<file path="src/rtl/param_pattern_detector.sv">
// param_pattern_detector
// Serial bit-stream pattern detector with a run-time loadable pattern and
// don't-care mask, plus selectable overlapping or non-overlapping detection.
// The newest bit enters at the LSB of the history register. The pattern MSB
// is therefore the first bit of the sequence on the wire.
// Build option: define MATCH_COUNT_EN to include the saturating match counter.
// When it is left undefined, match_count and count_sat are tied to zero.
module param_pattern_detector #(
    parameter int               PAT_W     = 4,
    parameter int               CNT_W     = 8,
    parameter logic [PAT_W-1:0] RESET_PAT = 4'b1011
) (
    input  logic             clk,
    input  logic             reset,
    input  logic             din_valid,
    input  logic             din,
    input  logic             load,
    input  logic [PAT_W-1:0] pattern,
    input  logic [PAT_W-1:0] mask,
    input  logic             overlap,
    output logic             detected,
    output logic [CNT_W-1:0] match_count,
    output logic             count_sat
);

    localparam int                FILL_W = $clog2(PAT_W + 1);
    localparam logic [FILL_W-1:0] FULL   = FILL_W'(PAT_W);

    logic [PAT_W-1:0]  r_shreg;
    logic [FILL_W-1:0] r_fill;
    logic [PAT_W-1:0]  r_pat;
    logic [PAT_W-1:0]  r_mask;
    logic              r_ovl;
    logic              r_detected;

    logic [PAT_W-1:0]  w_nxt;
    logic [FILL_W-1:0] w_fill_inc;
    logic [PAT_W-1:0]  w_bit_ok;
    logic              w_match;

    // Per-bit compare: a masked-off position always agrees.
    genvar gi;
    generate
        for (gi = 0; gi < PAT_W; gi++) begin : g_cmp
            assign w_bit_ok[gi] = ~r_mask[gi] | (w_nxt[gi] ~^ r_pat[gi]);
        end
    endgenerate

    // Candidate history and fill for this edge, and the match decision.
    always_comb begin
        w_nxt      = {r_shreg[PAT_W-2:0], din};
        w_fill_inc = (r_fill == FULL) ? FULL : r_fill + 1'b1;
        w_match    = din_valid && !load && (w_fill_inc == FULL) && (&w_bit_ok);
    end

    // History, fill, configuration and detect pulse. Reset beats load, and load beats data.
    always_ff @(posedge clk) begin
        if (reset) begin
            r_shreg    <= '0;
            r_fill     <= '0;
            r_pat      <= RESET_PAT;
            r_mask     <= '1;
            r_ovl      <= 1'b1;
            r_detected <= 1'b0;
        end else if (load) begin
            r_pat      <= pattern;
            r_mask     <= mask;
            r_ovl      <= overlap;
            r_shreg    <= '0;
            r_fill     <= '0;
            r_detected <= 1'b0;
        end else if (din_valid) begin
            r_shreg    <= w_nxt;
            // In non-overlapping mode a hit consumes the whole window.
            r_fill     <= (w_match && !r_ovl) ? '0 : w_fill_inc;
            r_detected <= w_match;
        end else begin
            r_detected <= 1'b0;
        end
    end

    assign detected = r_detected;

`ifdef MATCH_COUNT_EN
    logic [CNT_W-1:0] r_count;

    // Saturating hit counter. It is cleared whenever the search restarts.
    always_ff @(posedge clk) begin
        if (reset || load) begin
            r_count <= '0;
        end else if (w_match && !(&r_count)) begin
            r_count <= r_count + 1'b1;
        end
    end

    assign match_count = r_count;
    assign count_sat   = &r_count;
`else
    assign match_count = '0;
    assign count_sat   = 1'b0;
`endif

endmodule

</file>
<file path="config.mk">
export PLATFORM = asap7
export DESIGN_NAME = param_pattern_detector
export DESIGN_NICKNAME = d
export VERILOG_FILES = /design/src/rtl/param_pattern_detector.sv
export SDC_FILE = /design/constraint.sdc
export NUM_CORES = 1
export LEC_CHECK = 0
export ABC_AREA = 1
export BUFFER_PORTS_ARGS = -buffer_cell BUFx2_ASAP7_75t_R
export CAP_MARGIN = 5
export CELL_PAD_IN_SITES_DETAIL_PLACEMENT = 0
export CELL_PAD_IN_SITES_GLOBAL_PLACEMENT = 1
export CORE_ASPECT_RATIO = 0.9
export CORE_MARGIN = 1.5
export CORE_UTILIZATION = 45
export CORNER = TC
export CTS_BUF_LIST = BUFx4_ASAP7_75t_R
export DETAILED_ROUTE_END_ITERATION = 8
export PLACE_DENSITY_LB_ADDON = 0.15
export SLEW_MARGIN = 20
export SYNTH_ARGS = -nofsm -noshare
export SYNTH_HDL_FRONTEND = slang
export SYNTH_SLANG_ARGS = --single-unit
</file>
<file path="constraint.sdc">
# times in ps, capacitances in fF
create_clock -name clk -period 380 [get_ports clk]
set_clock_uncertainty 15 [all_clocks]
set_input_delay 19 -clock clk [delete_from_list [all_inputs] [get_ports clk]]
set_output_delay 19 -clock clk [all_outputs]
set_load 2 [all_outputs]
</file>
# Word level (Yosys, flattened, before mapping)
# Cells that the tools add are included.
# totals
register_bits	16
in_bits	14
output_inout_bits	10
elab_cells	33
# classes
addsub	1
eq_ne	2
n_mux	2
n_bitwise	13
reduce_logical	9
# op_table
cell	n
3-bit equality test, second input constant	2
3-bit 2-to-1 mux	2
1-bit inverter	5
1-bit logical AND	4
1-bit OR	4
4-bit AND reduction	1
1-bit XNOR	4
3-bit by 1-bit adder with 3-bit output, second input constant	1
3-bit OR reduction	1
1-bit zero test	2
2-bit OR reduction	1

# Depth between registers and ports, before layout
# Gate-level depths: netlist of the first run.
# depth
depth_word	7
ltp_mapped	6
ltp_nobuf	6

# Worst setup path after synthesis of the first run
# Ideal clock, no wire load.
# synth_path
path_type	register to register
startpoint	reg r_fill[0]
endpoint	reg r_fill[2]
arrival_ps	151.5
required_ps	344.2
slack_ps	192.6
path_stages_with_launch	7
synth_period_minus_slack_ps	187.4
path_cell_list	DFFHQNx1 INVx2 NAND2x2 OAI21x1 NAND2x1 NOR3x1 AOI21x1
# synth_via
elab_chain_len	7
# synth_lines
element	line_no	source
from (decl)	30	logic [FILL_W-1:0] r_fill;
from (signal assigned)	75	r_fill <= (w_match && !r_ovl) ? '0 : w_fill_inc;
3-bit by 1-bit adder with 3-bit output / 3-bit equality test (equally long branches)	52	w_fill_inc = (r_fill == FULL) ? FULL : r_fill + 1'b1;
3-bit 2-to-1 mux *	52	
3-bit equality test	53	w_match = din_valid && !load && (w_fill_inc == FULL) && (&w_bit_ok);
1-bit logical AND (2 in series)	53	
1-bit logical AND	75	
3-bit 2-to-1 mux *	75	
# Mark *: on every way between the ends. The rest lies on a longest branch, timed or not.
# A chain may end at the register's enable or synchronous reset.

# Worst setup path in the final report of the first run
# layout_path
startpoint	reg r_fill[1]
endpoint	reg r_detected, in the netlist detected
# layout_via
elab_chain_len	5
# layout_lines
element	line_no	source
3-bit by 1-bit adder with 3-bit output / 3-bit equality test (equally long branches)	52	
3-bit 2-to-1 mux *	52	
3-bit equality test *	53	
1-bit logical AND * (2 in series)	53	
to (signal assigned)	76	r_detected <= w_match;
to (decl)	34	logic r_detected;
# Marks and branches as above.

==> results of run 1 <==
[sequential cells by signal (all words and copies together) (netlist names)]
signal and count:
detected 1, r_shreg 3, r_fill 3, r_ovl 1, r_mask 4, r_pat 4
[metrics by stage]
step           area (µm²)  std cells  power (mW)  util, %
2_1_floorplan        12.6        104      0.0717        -
3_3_place_gp         13.5        139      0.0725     53.9
3_5_place_dp         13.5        139      0.0727     53.9
4_1_cts              15.9        171       0.108     63.5
5_1_grt              15.9        171       0.111     63.5
6_report             15.9        171       0.107     63.5
[kinds of logic (layout without fill, tap and decap cells)]
group                     Yosys count  in the layout  synth area share (%)
AOI/OAI and AO/OA                  31             31                  28.9
xor gates and xnor gates            2              2                  2.75
buffers and inverters              25             58                  13.1
DFF                                16             16                  38.2
other                               1              9                 0.358
and+or+nand+nor                    21             21                  16.6
[power groups by stage]
stage	Combinational (mW)	Clock, mW	Sequential [mW]
detailed placement	0.0164	0	0.0563
floorplan	0.0156	0	0.0561
CTS	0.0215	0.0320	0.0544
global placement	0.0163	0	0.0563
finish	0.0215	0.0313	0.0544
global route	0.0228	0.0335	0.0545
[worst max path at each step]
stage                 to  slack (ps)  depth (start not counted)
2_1_floorplan  r_fill[2]         193                          6
3_5_place_dp    detected         171                          4
4_1_cts         detected         184                          6
3_3_place_gp    detected         173                          4
5_1_grt         detected         175                          6
6_report        detected         185                          6
[cell usage in the layout, fill, tap and decap left out, drive strengths merged, types with 3 or more instances in the layout]
master	n
OA21	6
OAI21	12
TIELO	9
NOR2	4
INV	13
BUF	45
DFFHQN	16
AOI21	12
NAND2	11
AND2	3
[worst min-delay path, cell delays in order]
cell and delay (ps):
BUFx2_ASAP7_75t_R 15, BUFx2_ASAP7_75t_R 17, OA211x2_ASAP7_75t_R 30
[layout make-up]
class | instances | area (µm²) | share of cell area (%)
Multi-Input combinational cell | 54 | 5.89 | 37.0
Sequential cell | 16 | 4.67 | 29.3
Timing Repair Buffer | 42 | 3.06 | 19.2
Tap cell | 34 | 0.991 | 6.23
Inverter | 12 | 0.539 | 3.39
Tie cell | 9 | 0.394 | 2.47
Clock buffer | 3 | 0.306 | 1.92
Clock inverter | 1 | 0.0583 | 0.367
[per-layer routing]
layer | wire length, µm | GRT usage [%]
M5 | 16 | 2.13
M3 | 84 | 7.56
M4 | 21 | 2.33
M6 | 0 | 0
M7 | 0 | 0
M2 | 77 | 7.59
==> impl_metrics.yaml, run 1 <==
global_routing:
  grt_max_degree: 20
  grt_first_pass_wirelength_um: 336
  first_global_vias: 844
  groute.usage.overall_pct: 3.99
  grt_overflow: 0
logic_synthesis:
  synth_area_leaders: "DFFHQNx1_ASAP7_75t_R 38%, AOI21x1_ASAP7_75t_R 11%, OAI21x1_ASAP7_75t_R 11%"
  synth.largest_area_cell: "DFFHQNx1_ASAP7_75t_R"
  post_synth_most_frequent_cells: "16 x DFFHQNx1_ASAP7_75t_R, 12 x AOI21x1_ASAP7_75t_R, 12 x OAI21x1_ASAP7_75t_R, 11 x INVx1_ASAP7_75t_R, 10 x NAND2x1_ASAP7_75t_R"
  ys.warnings.count: 1
  synth.ff_latch_count: 16
  synth_ff_type: "DFFHQNx1_ASAP7_75t_R"
  synthDominantCellAreaShare_pct: 38.2
  syn-cell-area_um2: 12.2
  postSynthCellCount: 96
  post_synthesis_async_set_or_reset_flop_share_pct: 0
  synth_seq_area_share_pct: 38.2
  synth_area_per_cell_um2: 0.127
  post_synth_num_cell_types: 21
  synth_most_common_cell: "DFFHQNx1_ASAP7_75t_R"
timing:
  rsz0062_at_grt: "no"
  setup_viol: 0
  layout_worst_path_cycle_share_pct: 51.2
  maxClockFrequency_mhz: 5140
  timing.setup.tns_ps: 0
  slew_viol_final: 0
  finalHoldViolations: 0
  timing.hold.ws_ps: 1.25
  max_slew_margin_pct: 66.4
  setup_ws_ps: 185
  tightest_slew_ps: 108
  min_period_ps: 195
placed_design:
  gp_congestion: 0.480
  io_buffer_count: 14
  placement.setup.worst_slack_ps: 171
  place_hpwl_um: 145
cts:
  worstSkewPairLatency_ps: 50
  cts_buffers: 3
  htree_num_levels: 1
  clk_root_buffer_cell: "BUFx4_ASAP7_75t_R"
  maximum_clock_insertion_buffer_count: 2
  tritoncts: "done"
  cts-hold-fix-buffers: 28
  postcts_resize_cnt: 0
  clk_transition_reported_paths_ps: 20
  tritoncts_num_sinks: 16
  postCtsSetupBuffers: 0
layout:
  n_fill_cell: 151
  share_of_layout_cells_above_drive_strength_1_pct: 43.8
  diodes: 0
  area_added_between_synthesis_and_finish_pct: 30.4
  nets: 152
min_path:
  whs_endpoint: "r_pat[2]"
  path_class_of_the_lowest_slack_min_delay_path: "in -> reg"
  hold_depth: 3
  holdCritStartpoint: "pattern[2]"
worst_setup_path:
  worst_r2r_path_depth: 6
  r2r-start: "r_fill[1]"
  cpMostUsedCell: "NAND2x1_ASAP7_75t_R"
  worst_setup_path_end_kind: "flop"
  cp_slowest_cell: "DFFHQNx1_ASAP7_75t_R"
  critPathMaxStageDelay_ps: 68
  worstPathBufferInverterCount: 1
  worst_path_fanout_max: 4
  criticalPathCategory: "reg -> reg"
  crit-reg2reg-capture: "detected"
  worst_setup_path_start_kind: "flop"
  timing.critical_path.cells: "INVx1, NAND2x1, AOI21x1, NAND2x1, NOR3x1, AND2x4"
  worst_path_dominant_cell_family: "simple AND/OR/NAND/NOR gates"
  worst-endpoint-arrival_ps: 221
  worst-r2r-setup-slack_ps: 185
  critical_path.startpoint: "r_fill[1]"
  timing.critical_path.required_ps: 407
power_and_ir_drop:
  sequential_group_share_of_total_power_pct: 50.8
  internal-power_mw: 0.0776
  power.static_leakage_nw: 12.3
  worst_ir_drop_vdd_v: 0.00278
  share_comb_of_total_power_pct: 20.1
  net-switching-power_mw: 0.0297
  powerDensity_nw_per_um2: 6740
  power.share.switching_pct: 27.7
  power_frac_clock_pct: 29.1
floorplanning:
  initial_core_util_pct: 48.7
  design.portCount: 24
  core_area_um2: 25.0
  die_width_um: 8.49
  die_height_um: 7.94
  die_area_um2: 67.4
  num_rows: 17
routing:
  drc: 0
  avgViaCountPerCell: 4.89
  drtPass1Iterations: 2
  wl_um: 200
  count_of_antenna_violating_nets_left_after_detailed_routing: 0
  detailroute.via_count: 836
  wl_per_cell_um: 1.17
  detailedRoute.firstIterationViolations: 15
run_status:
  run_status: "finished, final reports clean"
job:
  max-cap-violations: 0
Power figures use the tool's default switching activity.
==> run 2, diff against run 1 <==
Settings changed: CORE_UTILIZATION 45 to 42.
Clock period 380 ps to 191 ps, I/O delays scaled along.
==> run 2 against run 1 <==
Against the previous run:
- utilization shrank 0.56 points
- via count grew 8.1%
- largest power group unchanged
- clock power grew 100%
==> impl_metrics.yaml, run 2 (same netlist as run 1, synthesis figures left out) <==
floorplanning:
  die_area_um2: 70.4
  num_rows: 18
  die_height_um: 8.11
  core_area_um2: 27.3
  initial_core_util_pct: 44.7
  die_width_um: 8.68
  design.portCount: 24
cts:
  clk_transition_reported_paths_ps: 21
  clk_root_buffer_cell: "BUFx4_ASAP7_75t_R"
  htree_num_levels: 1
  maximum_clock_insertion_buffer_count: 2
  tritoncts: "done"
  cts_buffers: 3
  worstSkewPairLatency_ps: 50
  tritoncts_num_sinks: 16
routing:
  wl_um: 217
  m4RoutedLength_um: 17
  detailedRoute.firstIterationViolations: 3
  avgViaCountPerCell: 4.81
  drt-m2-wl_um: 95
  wl_per_cell_um: 1.15
  m3RoutedLength_um: 91
  detailroute.via_count: 904
  count_of_antenna_violating_nets_left_after_detailed_routing: 0
  top_layer: "M5"
  drc: 0
  drtPass1Iterations: 2
min_path:
  path_class_of_the_lowest_slack_min_delay_path: "in -> reg"
  holdCritStartpoint: "load"
power_and_ir_drop:
  power.share.switching_pct: 28.1
  worst_ir_drop_vdd_v: 0.00685
  net-switching-power_mw: 0.0619
  power_frac_clock_pct: 28.7
  internal-power_mw: 0.159
  fin_total_pwr_mw: 0.221
  powerDensity_nw_per_um2: 12800
  sequential_group_share_of_total_power_pct: 49.0
  power.static_leakage_nw: 14.0
  share_comb_of_total_power_pct: 22.3
worst_setup_path:
  critical_path.startpoint: "r_pat[0]"
  r2r-start: "r_pat[0]"
  worst-r2r-setup-slack_ps: 6
  worst_setup_path_end_kind: "flop"
  worst_setup_path_start_kind: "flop"
  critPathMaxStageDelay_ps: 64
  timing.critical_path.cells: "AND2x2, OAI21x1, NAND2x1, NOR3x1, AND2x4"
  cp_slowest_cell: "DFFHQNx1_ASAP7_75t_R"
  worst-endpoint-arrival_ps: 213
  worst_path_fanout_max: 3
  criticalPathCategory: "reg -> reg"
  timing.critical_path.required_ps: 218
layout:
  stdcell_count: 188
  area_used_by_multi_input_combinational_logic_um2: 5.89
  diodes: 0
  area_added_between_synthesis_and_finish_pct: 40.9
  seq_area_um2: 4.67
  share_of_layout_cells_above_drive_strength_1_pct: 49.3
  mostFrequentLayoutCells: "48 x BUFx2_ASAP7_75t_R, 16 x DFFHQNx1_ASAP7_75t_R, 12 x AOI21x1_ASAP7_75t_R, 12 x OAI21x1_ASAP7_75t_R, 11 x INVx1_ASAP7_75t_R"
  largest_registers: "r_mask (4), r_pat (4)"
  n_fill_cell: 158
  utilization_pct: 63.0
  nets: 167
  layout_commonest_cell: "BUFx2_ASAP7_75t_R"
timing:
  finalHoldViolations: 0
  max_slew_margin_pct: 81.6
  timing.hold.ws_ps: 4.63
  slew_viol_final: 0
  layout_worst_path_cycle_share_pct: 96.9
  timing.setup.tns_ps: 0
  min_period_ps: 185
  tightest_slew_ps: 59.0
  rsz0062_at_grt: "no"
  maxClockFrequency_mhz: 5400
  setup_viol: 0
global_routing:
  grt_first_pass_wirelength_um: 389
  first_global_vias: 955
  grt_overflow: 0
  groute.usage.overall_pct: 4.17
  grt_max_degree: 10
placed_design:
  numPlacedInstances: 149
  place_hpwl_um: 160
  io_buffer_count: 14
  gp_congestion: 0.483
job:
  max-cap-violations: 0
run_status:
  run_status: "finished, final reports clean"
run 2: changes by cell type in the layout (fill, tap and decap cells not counted), sizes merged:
cell  change
BUF      +15
run 2: repair_timing:
| item | CTS | global route |
|---|---|---|
| setup endpoints to repair | 0 | 1 |
| hold endpoints to repair | 13 | 0 |
| hold buffers | 34 | 0 |
| setup buffers | 0 | 1 |
| resized for setup | 0 | 0 |
run 2: layout make-up:
cell class                      count  share of cell area, %
Multi-Input combinational cell     54                   34.3
Tap cell                           36                   6.11
Timing Repair Buffer               57                   24.9
Clock inverter                      1                  0.339
Sequential cell                    16                   27.1
Clock buffer                        3                   1.78
Inverter                           12                   3.14
Tie cell                            9                   2.29
run 2: critical path, delay by kind of cell, from the launching register on:
kind | cells | cell delay (ps)
flip-flops | 1 | 64
AO/OA/AOI/OAI | 1 | 14
AND/OR/NAND/NOR | 4 | 83
run 2: power groups by stage:
stage                     sequential [mW]  clock (mW)  combinational, mW
final                               0.108      0.0634             0.0491
after global routing                0.108      0.0670             0.0522
after CTS                           0.108      0.0642             0.0480
after detailed placement            0.112           0             0.0360
after global placement              0.112           0             0.0358
after floorplan                     0.112           0             0.0310
run 2: path summary, 6_finish.rpt:
| path | to | cells past startpoint |
|---|---|---|
| worst max-delay path | detected | 5 |
| worst min-delay path | r_pat[1] | 4 |
| worst max register to register | detected | 5 |
| worst min register to register | r_mask[0] | 1 |
run 2: per-stage QoR:
| stage | setup WS (ps) | cell area [µm²] |
|---|---|---|
| after floorplan | 3.63 | 12.6 |
| after global placement | 3.91 | 14.3 |
| after detailed placement | 2.93 | 14.3 |
| after CTS | 4.76 | 17.1 |
| after global routing | 0.543 | 17.2 |
| final | 5.95 | 17.2 |
run 2: layer usage:
| metal | global-route usage, % | vias up |
|---|---|---|
| M7 | 0 | - |
| M6 | 0 | 0 |
| M5 | 2.04 | 0 |
| M4 | 2.51 | 11 |
| M3 | 7.30 | 32 |
| M2 | 8.77 | 464 |
| M1 | - | 397 |
==> run 3, diff against run 2 <==
Settings changed: HOLD_SLACK_MARGIN set to 8.0.
==> run 3 against run 2 <==
Against the previous run:
- utilization grew 2.7 points
- power grew 2.2%
- critical path depth is the same
- non-clock buffer count grew 10
- first-iteration DRC count grew 33%
- die area is the same
- global-route usage grew 0.18 points
- critical endpoint unchanged
- largest power group unchanged
- highest routed layer unchanged
==> impl_metrics.yaml, run 3 (same netlist as run 1, synthesis figures left out) <==
routing:
  detailroute.via_count: 964
  avgViaCountPerCell: 4.87
  detailedRoute.firstIterationViolations: 4
  count_of_antenna_violating_nets_left_after_detailed_routing: 0
  wl_um: 230
  drtPass1Iterations: 2
  wl_per_cell_um: 1.16
  drc: 0
layout:
  share_of_layout_cells_above_drive_strength_1_pct: 52.5
  nets: 177
  diodes: 0
  design_area_um2: 17.9
  n_fill_cell: 151
  layout_commonest_cell: "BUFx2_ASAP7_75t_R"
  area_added_between_synthesis_and_finish_pct: 46.8
  largest_registers: "r_mask (4), r_pat (4)"
  mostFrequentLayoutCells: "58 x BUFx2_ASAP7_75t_R, 16 x DFFHQNx1_ASAP7_75t_R, 12 x AOI21x1_ASAP7_75t_R, 12 x OAI21x1_ASAP7_75t_R, 11 x INVx1_ASAP7_75t_R"
floorplanning:
  num_rows: 18
  die_width_um: 8.68
  design.portCount: 24
  die_height_um: 8.11
  core_area_um2: 27.3
  die_area_um2: 70.4
  initial_core_util_pct: 44.7
power_and_ir_drop:
  worst_ir_drop_vdd_v: 0.00703
  net-switching-power_mw: 0.0636
  powerDensity_nw_per_um2: 12600
  share_comb_of_total_power_pct: 23.7
  power_frac_clock_pct: 28.3
  power.share.switching_pct: 28.2
  sequential_group_share_of_total_power_pct: 48.0
  internal-power_mw: 0.162
  power.static_leakage_nw: 14.9
  fin_total_pwr_mw: 0.225
timing:
  timing.setup.tns_ps: 0
  tightest_slew_ps: 59.4
  slew_viol_final: 0
  setup_viol: 0
  max_slew_margin_pct: 81.5
  timing.hold.ws_ps: 10.7
  finalHoldViolations: 0
  maxClockFrequency_mhz: 5410
  layout_worst_path_cycle_share_pct: 96.8
  min_period_ps: 185
  rsz0062_at_grt: "no"
worst_setup_path:
  worst_path_fanout_max: 3
  worst-endpoint-arrival_ps: 212
  cp_slowest_cell: "DFFHQNx1_ASAP7_75t_R"
  critPathMaxStageDelay_ps: 64
  criticalPathCategory: "reg -> reg"
  worst_setup_path_start_kind: "flop"
  timing.critical_path.required_ps: 219
  worst_setup_path_end_kind: "flop"
  timing.critical_path.cells: "AND2x2, OAI21x1, NAND2x1, NOR3x1, AND2x4"
placed_design:
  io_buffer_count: 14
  gp_congestion: 0.483
  place_hpwl_um: 160
  cell_area_placed_um2: 14.3
global_routing:
  grt_max_degree: 10
  first_global_vias: 977
  groute.usage.overall_pct: 4.34
  grt_first_pass_wirelength_um: 404
  grt_overflow: 0
cts:
  maximum_clock_insertion_buffer_count: 2
  cts_buffers: 3
  clk_root_buffer_cell: "BUFx4_ASAP7_75t_R"
  worstSkewPairLatency_ps: 50
  tritoncts_num_sinks: 16
  postcts_resize_cnt: 0
  htree_num_levels: 1
  tritoncts: "done"
  clk_transition_reported_paths_ps: 21
min_path:
  path_class_of_the_lowest_slack_min_delay_path: "in -> reg"
run_status:
  run_status: "finished, final reports clean"
job:
  max-cap-violations: 0
## run 3: cell count changes in the layout (fill, tap and decap cells not counted), sizes merged
cell / previous run / this run
BUF: 60 / 70
## run 3: layout make-up
cell class	count	area [µm²]	share of cell area (%)
clock inverter	1	0.0583	0.325
tap	36	1.05	5.86
sequential	16	4.67	26.0
multi-input combinational	54	5.89	32.9
tie	9	0.394	2.20
clock buffer	3	0.306	1.71
inverter	12	0.539	3.01
timing repair buffer	67	5.02	28.0
## run 3: critical path, delay by kind of cell, from the launching register on
family | cells | cell delay [ps]
DFF | 1 | 64
and+or+nand+nor | 4 | 83
AOI/OAI and AO/OA | 1 | 14
## run 3: per-layer routing
layer  up-vias  GRT usage, %  wire length [µm]
M1         417             -                 -
M2         505          8.82                96
M3          29          8.04               102
M4          13          2.51                17
M5           0          2.04                14
M6           0             0                 0
M7           -             0                 0
## run 3: power by group through the flow
stage	Clock, mW	Sequential [mW]	Combinational [mW]
global route	0.0670	0.108	0.0564
global placement	0	0.112	0.0358
finish	0.0639	0.108	0.0534
CTS	0.0642	0.108	0.0520
floorplan	0	0.112	0.0310
detailed placement	0	0.112	0.0360
## run 3: what timing repair did
action | 4_1_cts | 5_1_grt
endpoints found under the hold margin | 15 | 0
endpoints found under the setup margin | 0 | 1
hold buffers | 44 | 0
setup buffers | 0 | 1
## run 3: through the flow
step,cells,util [%],worst slack [ps]
CTS,197,65.3,4.83
floorplan,104,-,3.63
finish,198,65.7,6.19
global placement,149,52.2,3.91
detailed placement,149,52.2,2.93
global route,198,65.7,0.537
## run 3: worst paths after layout
path                to  startpoint  depth (start not counted)  slack [ps]
max           detected    r_pat[0]                          5           6
min          r_fill[2]        load                          6          11
max reg2reg   detected    r_pat[0]                          5           6
min reg2reg  r_fill[2]       r_ovl                          1          43
